**src/rtl/iterative_normalizer.sv**
```systemverilog
// -----------------------------------------------------------------------------
// iterative_normalizer
//   Left-shifts a word one bit per cycle until it is normalized and reports how
//   many shifts were applied. A downstream barrel shifter can then undo the
//   operation.
//
//   Normalized means:
//     unsigned: the MSB is set (leading-zero normalize)
//     signed  : the top two bits differ (leading-sign normalize)
//   An all-zero word exits on the first SHIFT cycle with out_zero set.
//
// Ports:
//   clk, rst     clock; asynchronous active-high reset
//   in_valid     in_data / in_signed are valid
//   in_ready     block can accept a word (IDLE only)
//   in_data      word to normalize
//   in_signed    0 = unsigned normalize, 1 = signed normalize
//   out_valid    result valid (DONE only)
//   out_ready    consumer accepts the result
//   out_data     normalized word
//   out_shift    number of left shifts applied
//   out_zero     input word was all zeros
//
// Parameters:
//   WIDTH >= 2; SHW must satisfy 2**SHW >= WIDTH so the count never wraps.
// -----------------------------------------------------------------------------
module iterative_normalizer #(
    parameter int WIDTH = 4,
    parameter int SHW   = 2
) (
    input  logic             clk,
    input  logic             rst,
    input  logic             in_valid,
    output logic             in_ready,
    input  logic [WIDTH-1:0] in_data,
    input  logic             in_signed,
    output logic             out_valid,
    input  logic             out_ready,
    output logic [WIDTH-1:0] out_data,
    output logic [SHW-1:0]   out_shift,
    output logic             out_zero
);

    typedef enum logic [1:0] {
        IDLE  = 2'd0,
        SHIFT = 2'd1,
        DONE  = 2'd2
    } state_t;

    state_t           state;
    logic [WIDTH-1:0] work;
    logic             sgn;
    logic [SHW-1:0]   cnt;

    logic normalized;
    logic work_zero;

    assign normalized = sgn ? (work[WIDTH-1] ^ work[WIDTH-2]) : work[WIDTH-1];
    assign work_zero  = (work == '0);

    // Handshake flags are registered alongside the state so they change
    // exactly with state transitions.
    always_ff @(posedge clk or posedge rst) begin
        if (rst) begin
            state     <= IDLE;
            work      <= '0;
            sgn       <= 1'b0;
            cnt       <= '0;
            in_ready  <= 1'b1;
            out_valid <= 1'b0;
            out_data  <= '0;
            out_shift <= '0;
            out_zero  <= 1'b0;
        end else begin
            case (state)
                IDLE: begin
                    if (in_valid) begin
                        work     <= in_data;
                        sgn      <= in_signed;
                        cnt      <= '0;
                        in_ready <= 1'b0;
                        state    <= SHIFT;
                    end
                end
                SHIFT: begin
                    if (normalized || work_zero) begin
                        out_data  <= work;
                        out_shift <= cnt;
                        out_zero  <= work_zero;
                        out_valid <= 1'b1;
                        state     <= DONE;
                    end else begin
                        // Nonzero words normalize within WIDTH-1 shifts, so
                        // cnt stays in range.
                        work <= {work[WIDTH-2:0], 1'b0};
                        cnt  <= cnt + 1'b1;
                    end
                end
                DONE: begin
                    // Results stay on out_* after the handoff.
                    if (out_ready) begin
                        out_valid <= 1'b0;
                        in_ready  <= 1'b1;
                        state     <= IDLE;
                    end
                end
                default: begin
                    out_valid <= 1'b0;
                    in_ready  <= 1'b1;
                    state     <= IDLE;
                end
            endcase
        end
    end

endmodule
```
**config.mk**
```make
export PLATFORM = asap7
export DESIGN_NAME = iterative_normalizer
export DESIGN_NICKNAME = d
export VERILOG_FILES = /design/src/rtl/iterative_normalizer.sv
export SDC_FILE = /design/constraint.sdc
export NUM_CORES = 1
export LEC_CHECK = 0
export BUFFER_PORTS_ARGS = -buffer_cell BUFx2_ASAP7_75t_R
export CORE_MARGIN = 0.5
export CORE_UTILIZATION = 47
export CORNER = BC
export CTS_BUF_LIST = BUFx16f_ASAP7_75t_R
export DETAILED_ROUTE_END_ITERATION = 10
export GPL_ROUTABILITY_DRIVEN = 0
export PLACE_DENSITY_LB_ADDON = 0.08
export REMOVE_ABC_BUFFERS = 1
export SYNTH_ARGS = -nofsm -noshare
export SYNTH_HDL_FRONTEND = slang
export SYNTH_SLANG_ARGS = --single-unit
export TNS_END_PERCENT = 100
```
**constraint.sdc**
```tcl
# times in ps, capacitances in fF
create_clock -name clk -period 330 [get_ports clk]
set_clock_uncertainty 5 [all_clocks]
set_input_delay 66 -clock clk [delete_from_list [all_inputs] [get_ports clk]]
set_output_delay 66 -clock clk [all_outputs]
set_load 2 [all_outputs]
```
==> impl_metrics.yaml, run 1 <==
floorplan:
  fp.dieH_um: 6.35
  io_pins: 18
  die-area_um2: 40.3
  row_count: 19
  core_um2: 27.1
  die_w_um: 6.35
  initial_core_util_pct: 49.6
logic_synthesis:
  ys_ff_latch: 18
  ys_warn_count: 1
  seq_area_frac_synth_pct: 50.7
  yosysTopAreaCellShare_pct: 50.7
  synth_ff_type: "DFFASRHQNx1"
  synth_area_leader_cell: "DFFASRHQNx1"
  netlist_area_um2: 13.5
  synth_async_sr_flop_share_pct: 100
  synthTopCellsByArea: "DFFASRHQNx1, INVx1, OA21x2, AO21x1, NAND2x2"
  synth_cell_types: 28
  synthCells: 86
  syn_area_per_cell_um2: 0.156
global_route:
  grt_max_degree: 19
  grt_use_total_pct: 7.52
  grt_pass1_vias: 880
  grt_pass1_wl_um: 375
  grt_overflow: 0
layout:
  nNetsFinal: 131
  syn2layout_area_growth_pct: 27.5
  drive_above_1_share_pct: 33.1
  fillers: 155
  register_area_um2: 6.82
  multi_input_area_um2: 5.35
  final_cells: 159
  diodes: 0
clocking:
  holdBufCountCts: 0
  cts-buffers-inserted: 3
  tritoncts: "built"
  cts_htree_levels: 1
  worstSkewPairLatency_ps: 28
  clk_pin_slew_ps: 8
  cts_root_buf: "BUFx16f"
  post-cts-setup-buffers: 0
  cts_sinks: 18
  post_cts_resized: 0
  cts_buffer_depth: 2
sta:
  hold_slack_ps: 34.3
  setup_slack_ps: 137
  hold_violations: 0
  finalSetupViolCount: 0
  worst_pin_slew_ps: 116
  fin_crit_sh_pct: 58.5
  max_freq_ghz: 5.18
  setup-tns-final_ps: 0
  grt_setup_unrepaired: "false"
  relSlewSlack_pct: 63.9
  drv_slew: 0
  fin_crit_ps: 193
power_and_ir_drop:
  power_uw: 524
  powerDensity_nw_per_um2: 30500
  leakage_nw: 7.69
  vdd_drop_max_mv: 13.5
placement:
  dp_cells: 155
  dp_hpwl_um: 164
  preCtsSetupSlack_ps: 139
  portBuffers: 17
outcome:
  status: "complete, no violations"
drt:
  via_per_inst: 5.62
  drt_pass1_iterations: 3
  antenna_left: 0
  route.final.wire_length_um: 221
  drt_iter0_markers: 14
  vias: 893
  wl_per_cell_um: 1.39
  route.detailed.drc: 0
setup_path:
  critical_path.startpoint_type: "flop"
  critPathArrivalTime_ps: 203
  critPathKind: "reg2reg"
  r2r_start: "work[3]"
  worstPathMaxFanout: 11
  r2r-end: "cnt[1]"
  r2r_slack_ps: 137
  endpoint_kind: "flop"
  critical_path_required_ps: 340
  reg2reg_depth: 4
hold_path:
  holdCritPathClass: "reg2reg"
  holdPathStages: 1
  min_to: "out_data[3]"
  hold_start: "out_data[3]"
run:
  drv_cap: 0
## registers in the layout (all words and copies together), names as in the netlist
name / flops
out_shift: 2
state: 2
out_data: 4
cnt: 2
out_zero: 1
in_ready: 1
out_valid: 1
work: 4
sgn: 1
## routing by layer
metal | track usage (%) | vias up | routed length [µm] | share of wire (%)
M1 | - | 335 | - | -
M2 | 16.7 | 500 | 85 | 38
M3 | 14.5 | 41 | 112 | 51
M4 | 1.96 | 17 | 11 | 5.0
M5 | 4.14 | 0 | 12 | 5.4
M6 | 0 | 0 | 0 | 0
M7 | 0 | - | 0 | 0
## synthesized netlist by cell type (all sizes together) (2+ instances only)
cell type / instances
OA21: 7
AND3: 3
AOI22: 2
NAND2: 5
AND2: 3
DFFASRHQN: 18
AO21: 9
BUF: 3
AND4: 3
INV: 18
AO221: 2
NOR2: 3
## through the flow
step	utilization, %	cell area, µm²
detailed placement	59.5	16.1
floorplan	-	13.8
CTS	63.2	17.2
global placement	59.5	16.1
finish	63.2	17.2
global route	63.2	17.2
## worst max-delay path by stage
stage / from / endpoint / slack (ps) / cells after the start
floorplan: work[3] / cnt[1] / 150 / 4
global placement: work[3] / cnt[1] / 142 / 4
detailed placement: work[3] / cnt[1] / 139 / 4
CTS: work[3] / cnt[1] / 139 / 4
global route: work[3] / cnt[1] / 131 / 4
finish: work[3] / cnt[1] / 137 / 4
## worst max-delay path, cell delays in order, from the launching register on
cell	delay, ps
DFFASRHQNx1	53
XNOR2x1	23
AOI22x1	38
OA21x2	33
AO221x1	23
## final cells by class
class / instances / area share [%]
clock buffers: 3 / 5.61
clock inverters: 1 / 0.340
inverters: 18 / 4.84
multi-input cells: 46 / 31.2
flip-flops and latches: 18 / 39.8
well taps: 38 / 6.46
tie cells: 18 / 4.59
repair buffers: 17 / 7.22
## logic make-up after synthesis
| logic type | synth area share (%) |
|---|---|
| buffers and inverters | 9.21 |
| and+or+nand+nor | 16.4 |
| AOI/OAI and AO/OA | 22.1 |
| xor gates and xnor gates | 1.30 |
| other | 0.325 |
| DFF | 50.7 |
## cell usage in the layout, fill, tap and decap left out, drive strengths merged, types with 2 or more instances in the layout
cell type  instances
TIEHI             18
DFFASRHQN         18
AND2               3
AND3               3
NOR2               3
BUF               20
INV               19
AOI22              2
AND4               3
AO21               9
NAND2              5
AO221              2
OA21               7
## power by group
part	total (mW)	internal, mW	switching [mW]
registers	0.181	0.139	0.0414
logic	0.225	0.107	0.118
clock network	0.118	0.0838	0.0341
No activity file was read; power rests on OpenSTA's default activity.
==> run 2: changes to the inputs <==
- clock period: 330 -> 159 ps (I/O delays scaled with it)
==> run 2 against run 1 <==
Compared with the run above:
- the flow now finishes with violations (negative setup slack)
- maximum frequency increased by 17%
- register-to-register slack got worse by 140 ps
- highest routed layer unchanged
- utilization increased by 5.5 points
- cell count increased by 8.8%
- non-clock buffer count increased by 15
- clock power increased by 99%
- worst setup slack got worse by 140 ps
==> impl_metrics.yaml, run 2 (same netlist as run 1, synthesis figures left out) <==
outcome:
  status: "finished with violations"
  violations: "negative setup slack"
setup_path:
  critPathKind: "reg2reg"
  critPathArrivalTime_ps: 174
  critical_path_required_ps: 168
  critical_path.startpoint_type: "flop"
  endpoint_kind: "flop"
  worstPathMaxFanout: 6
sta:
  drv_slew: 0
  grt_setup_unrepaired: "true"
  max_freq_ghz: 6.04
  fin_crit_ps: 166
  setup-tns-final_ps: -42.1
  fin_crit_sh_pct: 104
  finalSetupViolCount: 9
  hold_violations: 0
  hold_slack_ps: 5.96
  worst_pin_slew_ps: 39.2
  setup_slack_ps: -6.57
  relSlewSlack_pct: 87.7
floorplan:
  io_pins: 18
  die-area_um2: 40.3
  row_count: 19
  fp.dieH_um: 6.35
  initial_core_util_pct: 49.6
  core_um2: 27.1
  die_w_um: 6.35
drt:
  wl_per_cell_um: 1.40
  route.final.wire_length_um: 242
  vias: 957
  route.detailed.drc: 0
  antenna_left: 0
  drt_pass1_iterations: 2
  via_per_inst: 5.53
  drt_iter0_markers: 17
clocking:
  clk_pin_slew_ps: 7
  cts-buffers-inserted: 3
  cts_root_buf: "BUFx16f"
  worstSkewPairLatency_ps: 28
  tritoncts: "built"
  cts_sinks: 18
  cts_buffer_depth: 2
  cts_htree_levels: 1
placement:
  portBuffers: 17
  dp_cells: 169
  dp_hpwl_um: 185
  preCtsSetupSlack_ps: -4.65
global_route:
  grt_use_total_pct: 7.91
  grt_pass1_wl_um: 403
  grt_pass1_vias: 973
  grt_max_degree: 14
  grt_overflow: 0
power_and_ir_drop:
  vdd_drop_max_mv: 28.1
  powerDensity_nw_per_um2: 65100
  power_mw: 1.21
  leakage_nw: 9.18
layout:
  final_cells: 173
  drive_above_1_share_pct: 40.7
  nNetsFinal: 146
  reg_top3: "out_data: 4 flops, work: 4 flops"
  final_cell_mix: "DFFASRHQNx1, TIEHIx1, BUFx2"
  syn2layout_area_growth_pct: 38.7
  fillers: 132
  diodes: 0
run:
  drv_cap: 0
hold_path:
  holdCritPathClass: "in2async"
run 2: metal layers:
layer / GRT usage [%] / vias to the layer above / wire [µm]
M7: 0 / - / 0
M5: 2.55 / 0 / 7
M1: - / 363 / -
M2: 17.3 / 526 / 91
M3: 17.0 / 50 / 131
M4: 1.76 / 18 / 11
M6: 0 / 0 / 0
run 2: worst max-delay path: stages (launching register included):
cell         delay [ps]
DFFASRHQNx1          50
XNOR2x1              22
AOI22x1              21
BUFx3                21
AO21x1               15
OA21x2               16
run 2: final cells by class:
type	count	area, µm²	share of cell area [%]
timing repair buffer	32	2.78	14.9
tap	38	1.11	5.94
sequential	18	6.82	36.6
tie	18	0.787	4.22
multi-input combinational	46	5.35	28.7
clock buffer	3	0.962	5.16
inverter	18	0.846	4.53
run 2: power by group:
part	leakage [nW]	switching [mW]	internal (mW)
Combinational	6.11	0.307	0.327
Clock	0.978	0.0635	0.172
Sequential	2.09	0.0563	0.289
Total	9.18	0.426	0.788
run 2: final timing paths:
| path | from | to | slack [ps] | cells after the start |
|---|---|---|---|---|
| min in group clk | in_signed | sgn | 14 | 2 |
| hold reg to reg | out_data[3] | out_data[3] | 35 | 1 |
| setup reg to reg | work[3] | out_shift[1] | -7 | 5 |
| setup / recovery | work[3] | out_shift[1] | -7 | 5 |
| hold / removal | rst | state[0] | 6 | 2 |
| max in group asynchronous | rst | out_data[3] | 101 | 3 |
run 2: repair_timing:
item	CTS	global route
hold buffers	0	0
pin swaps	6	4
setup buffers	0	1
gates resized for setup	0	2
endpoints found under the setup margin	9	14
run 2: stage by stage:
| stage | utilization [%] | area (µm²) |
|---|---|---|
| 2_1_floorplan | - | 13.8 |
| 3_3_place_gp | 64.6 | 17.5 |
| 3_5_place_dp | 64.6 | 17.5 |
| 4_1_cts | 68.2 | 18.5 |
| 5_1_grt | 68.7 | 18.7 |
| 6_report | 68.7 | 18.7 |
==> run 3: changes to the inputs <==
- clock period: 159 -> 140 ps (I/O delays scaled with it)
==> run 3 against run 2 <==
Compared with the run above:
- critical path type unchanged
- via count up 1.4%
- maximum frequency about the same
- worst setup slack worse by 19 ps
- global-route usage up 0.21 points
- cell count up 1.7%
- the flow still finishes with violations (negative setup slack)
- highest routed layer unchanged
- wire length up 0.41%
- register-to-register slack worse by 19 ps
- clock power up 14%
- critical endpoint is now cnt[1]
- combinational power up 17%
- count of clock-buffer cells in the layout unchanged
- die area unchanged
- sequential power up 13%
==> impl_metrics.yaml, run 3 (same netlist as run 1, synthesis figures left out) <==
layout:
  register_area_um2: 6.82
  multi_input_area_um2: 5.41
  fin_util_pct: 69.7
  nNetsFinal: 149
  drive_above_1_share_pct: 42.8
  final_cell_mix: "DFFASRHQNx1, TIEHIx1, BUFx2"
  final_cells: 176
  fillers: 132
  diodes: 0
  reg_top3: "out_data: 4 flops, work: 4 flops"
  syn2layout_area_growth_pct: 40.6
floorplan:
  initial_core_util_pct: 49.6
  die_w_um: 6.35
  core_um2: 27.1
  io_pins: 18
  row_count: 19
  die-area_um2: 40.3
  fp.dieH_um: 6.35
placement:
  dp_hpwl_um: 196
  dp_cells: 173
  preCtsSetupSlack_ps: -23.0
  portBuffers: 17
sta:
  drv_slew: 0
  hold_violations: 0
  setup_slack_ps: -25.4
  grt_setup_unrepaired: "true"
  fin_crit_sh_pct: 118
  relSlewSlack_pct: 87.8
  finalSetupViolCount: 15
  fin_crit_ps: 165
  hold_slack_ps: 1.35
  max_freq_ghz: 6.04
  setup-tns-final_ps: -309
  worst_pin_slew_ps: 38.9
power_and_ir_drop:
  seqPwrFrac_pct: 27.9
  powerDensity_nw_per_um2: 74000
  switching_share_pct: 35.3
  vdd_drop_max_mv: 36.4
  clkPwrFrac_pct: 19.2
  power.switching_uw: 494
  share_comb_of_total_power_pct: 53.0
  leakage_nw: 9.45
  p_int_uw: 907
drt:
  drt_iter0_markers: 23
  route.detailed.drc: 0
  drt_pass1_iterations: 2
  antenna_left: 0
  via_per_inst: 5.51
  wl_per_cell_um: 1.38
  route.final.wire_length_um: 243
  vias: 970
outcome:
  violations: "negative setup slack"
  status: "finished with violations"
setup_path:
  crit_path_max_incr_delay_ps: 50
  crit_path_cell_trace: "XNOR2x1 > AOI22x1 > OA21x2 > AO221x1"
  worstPathMaxFanout: 6
  r2r_slack_ps: -25
  critPathKind: "reg2reg"
  critPathArrivalTime_ps: 175
  endpoint_kind: "flop"
  critical_path.startpoint_type: "flop"
  critical_path_required_ps: 149
  cpMaxStageDelayCell: "DFFASRHQNx1"
clocking:
  cts_sinks: 18
  worstSkewPairLatency_ps: 28
  cts_htree_levels: 1
  cts_root_buf: "BUFx16f"
  cts_buffer_depth: 2
  cts-buffers-inserted: 3
  tritoncts: "built"
  clk_pin_slew_ps: 8
  holdBufCountCts: 0
global_route:
  grt_pass1_wl_um: 412
  grt_use_total_pct: 8.12
  grt_overflow: 0
  grt_pass1_vias: 963
  grt_max_degree: 14
run:
  drv_cap: 0
hold_path:
  holdCritPathClass: "in2async"
==> run 3: cell types whose count changed in the layout (fill, tap and decap cells not counted), sizes merged <==
| cell | delta |
|---|---|
| BUF | +3 |
==> run 3: worst max-delay path: cells and delay by family, from the launching register on <==
family	cells	cell delay (ps)
xor gates and xnor gates	1	21
DFF	1	50
AOI/OAI and AO/OA	3	74
==> run 3: power by group through the flow <==
stage                     clock network, mW  registers (mW)  logic (mW)
after floorplan                           0           0.418       0.436
after global placement                    0           0.392       0.717
after detailed placement                  0           0.394       0.726
after CTS                             0.270           0.392       0.732
after global routing                  0.276           0.395       0.770
final                                 0.268           0.390       0.742
==> run 3: layout make-up <==
| cell class | instances | share of cell area [%] |
|---|---|---|
| repair buffers | 35 | 15.8 |
| well taps | 38 | 5.86 |
| inverters | 18 | 4.47 |
| clock buffers | 3 | 5.08 |
| flip-flops and latches | 18 | 36.1 |
| multi-input cells | 46 | 28.6 |
| tie cells | 18 | 4.16 |
==> run 3: worst paths after layout <==
path / from / endpoint / cells after the start
worst max-delay path: work[3] / cnt[1] / 4
worst min-delay path: rst / out_valid / 2
worst max register to register: work[3] / cnt[1] / 4
worst min register to register: out_data[3] / out_data[3] / 1
max in group asynchronous: rst / out_shift[1] / 3
min in group clk: in_signed / sgn / 2
==> run 3: metrics by stage <==
stage / area [µm²] / total power [mW]
6_report: 18.9 / 1.40
5_1_grt: 18.9 / 1.44
4_1_cts: 18.8 / 1.39
3_5_place_dp: 17.8 / 1.12
3_3_place_gp: 17.8 / 1.11
2_1_floorplan: 13.8 / 0.855
==> run 3: routing by layer <==
layer	track usage [%]	part of all wire [%]	wire [µm]	vias up
M2	17.6	35	84	540
M4	1.96	7.0	17	18
M1	-	-	-	370
M7	0	0	0	-
M6	0	0	0	0
M3	17.1	54	132	42
M5	3.19	3.7	9	0
==> run 3: timing repair <==
item                       CTS  global route
pin swaps                   10             4
setup buffers                0             0
setup endpoints to repair   15            16
resized for setup            1             2
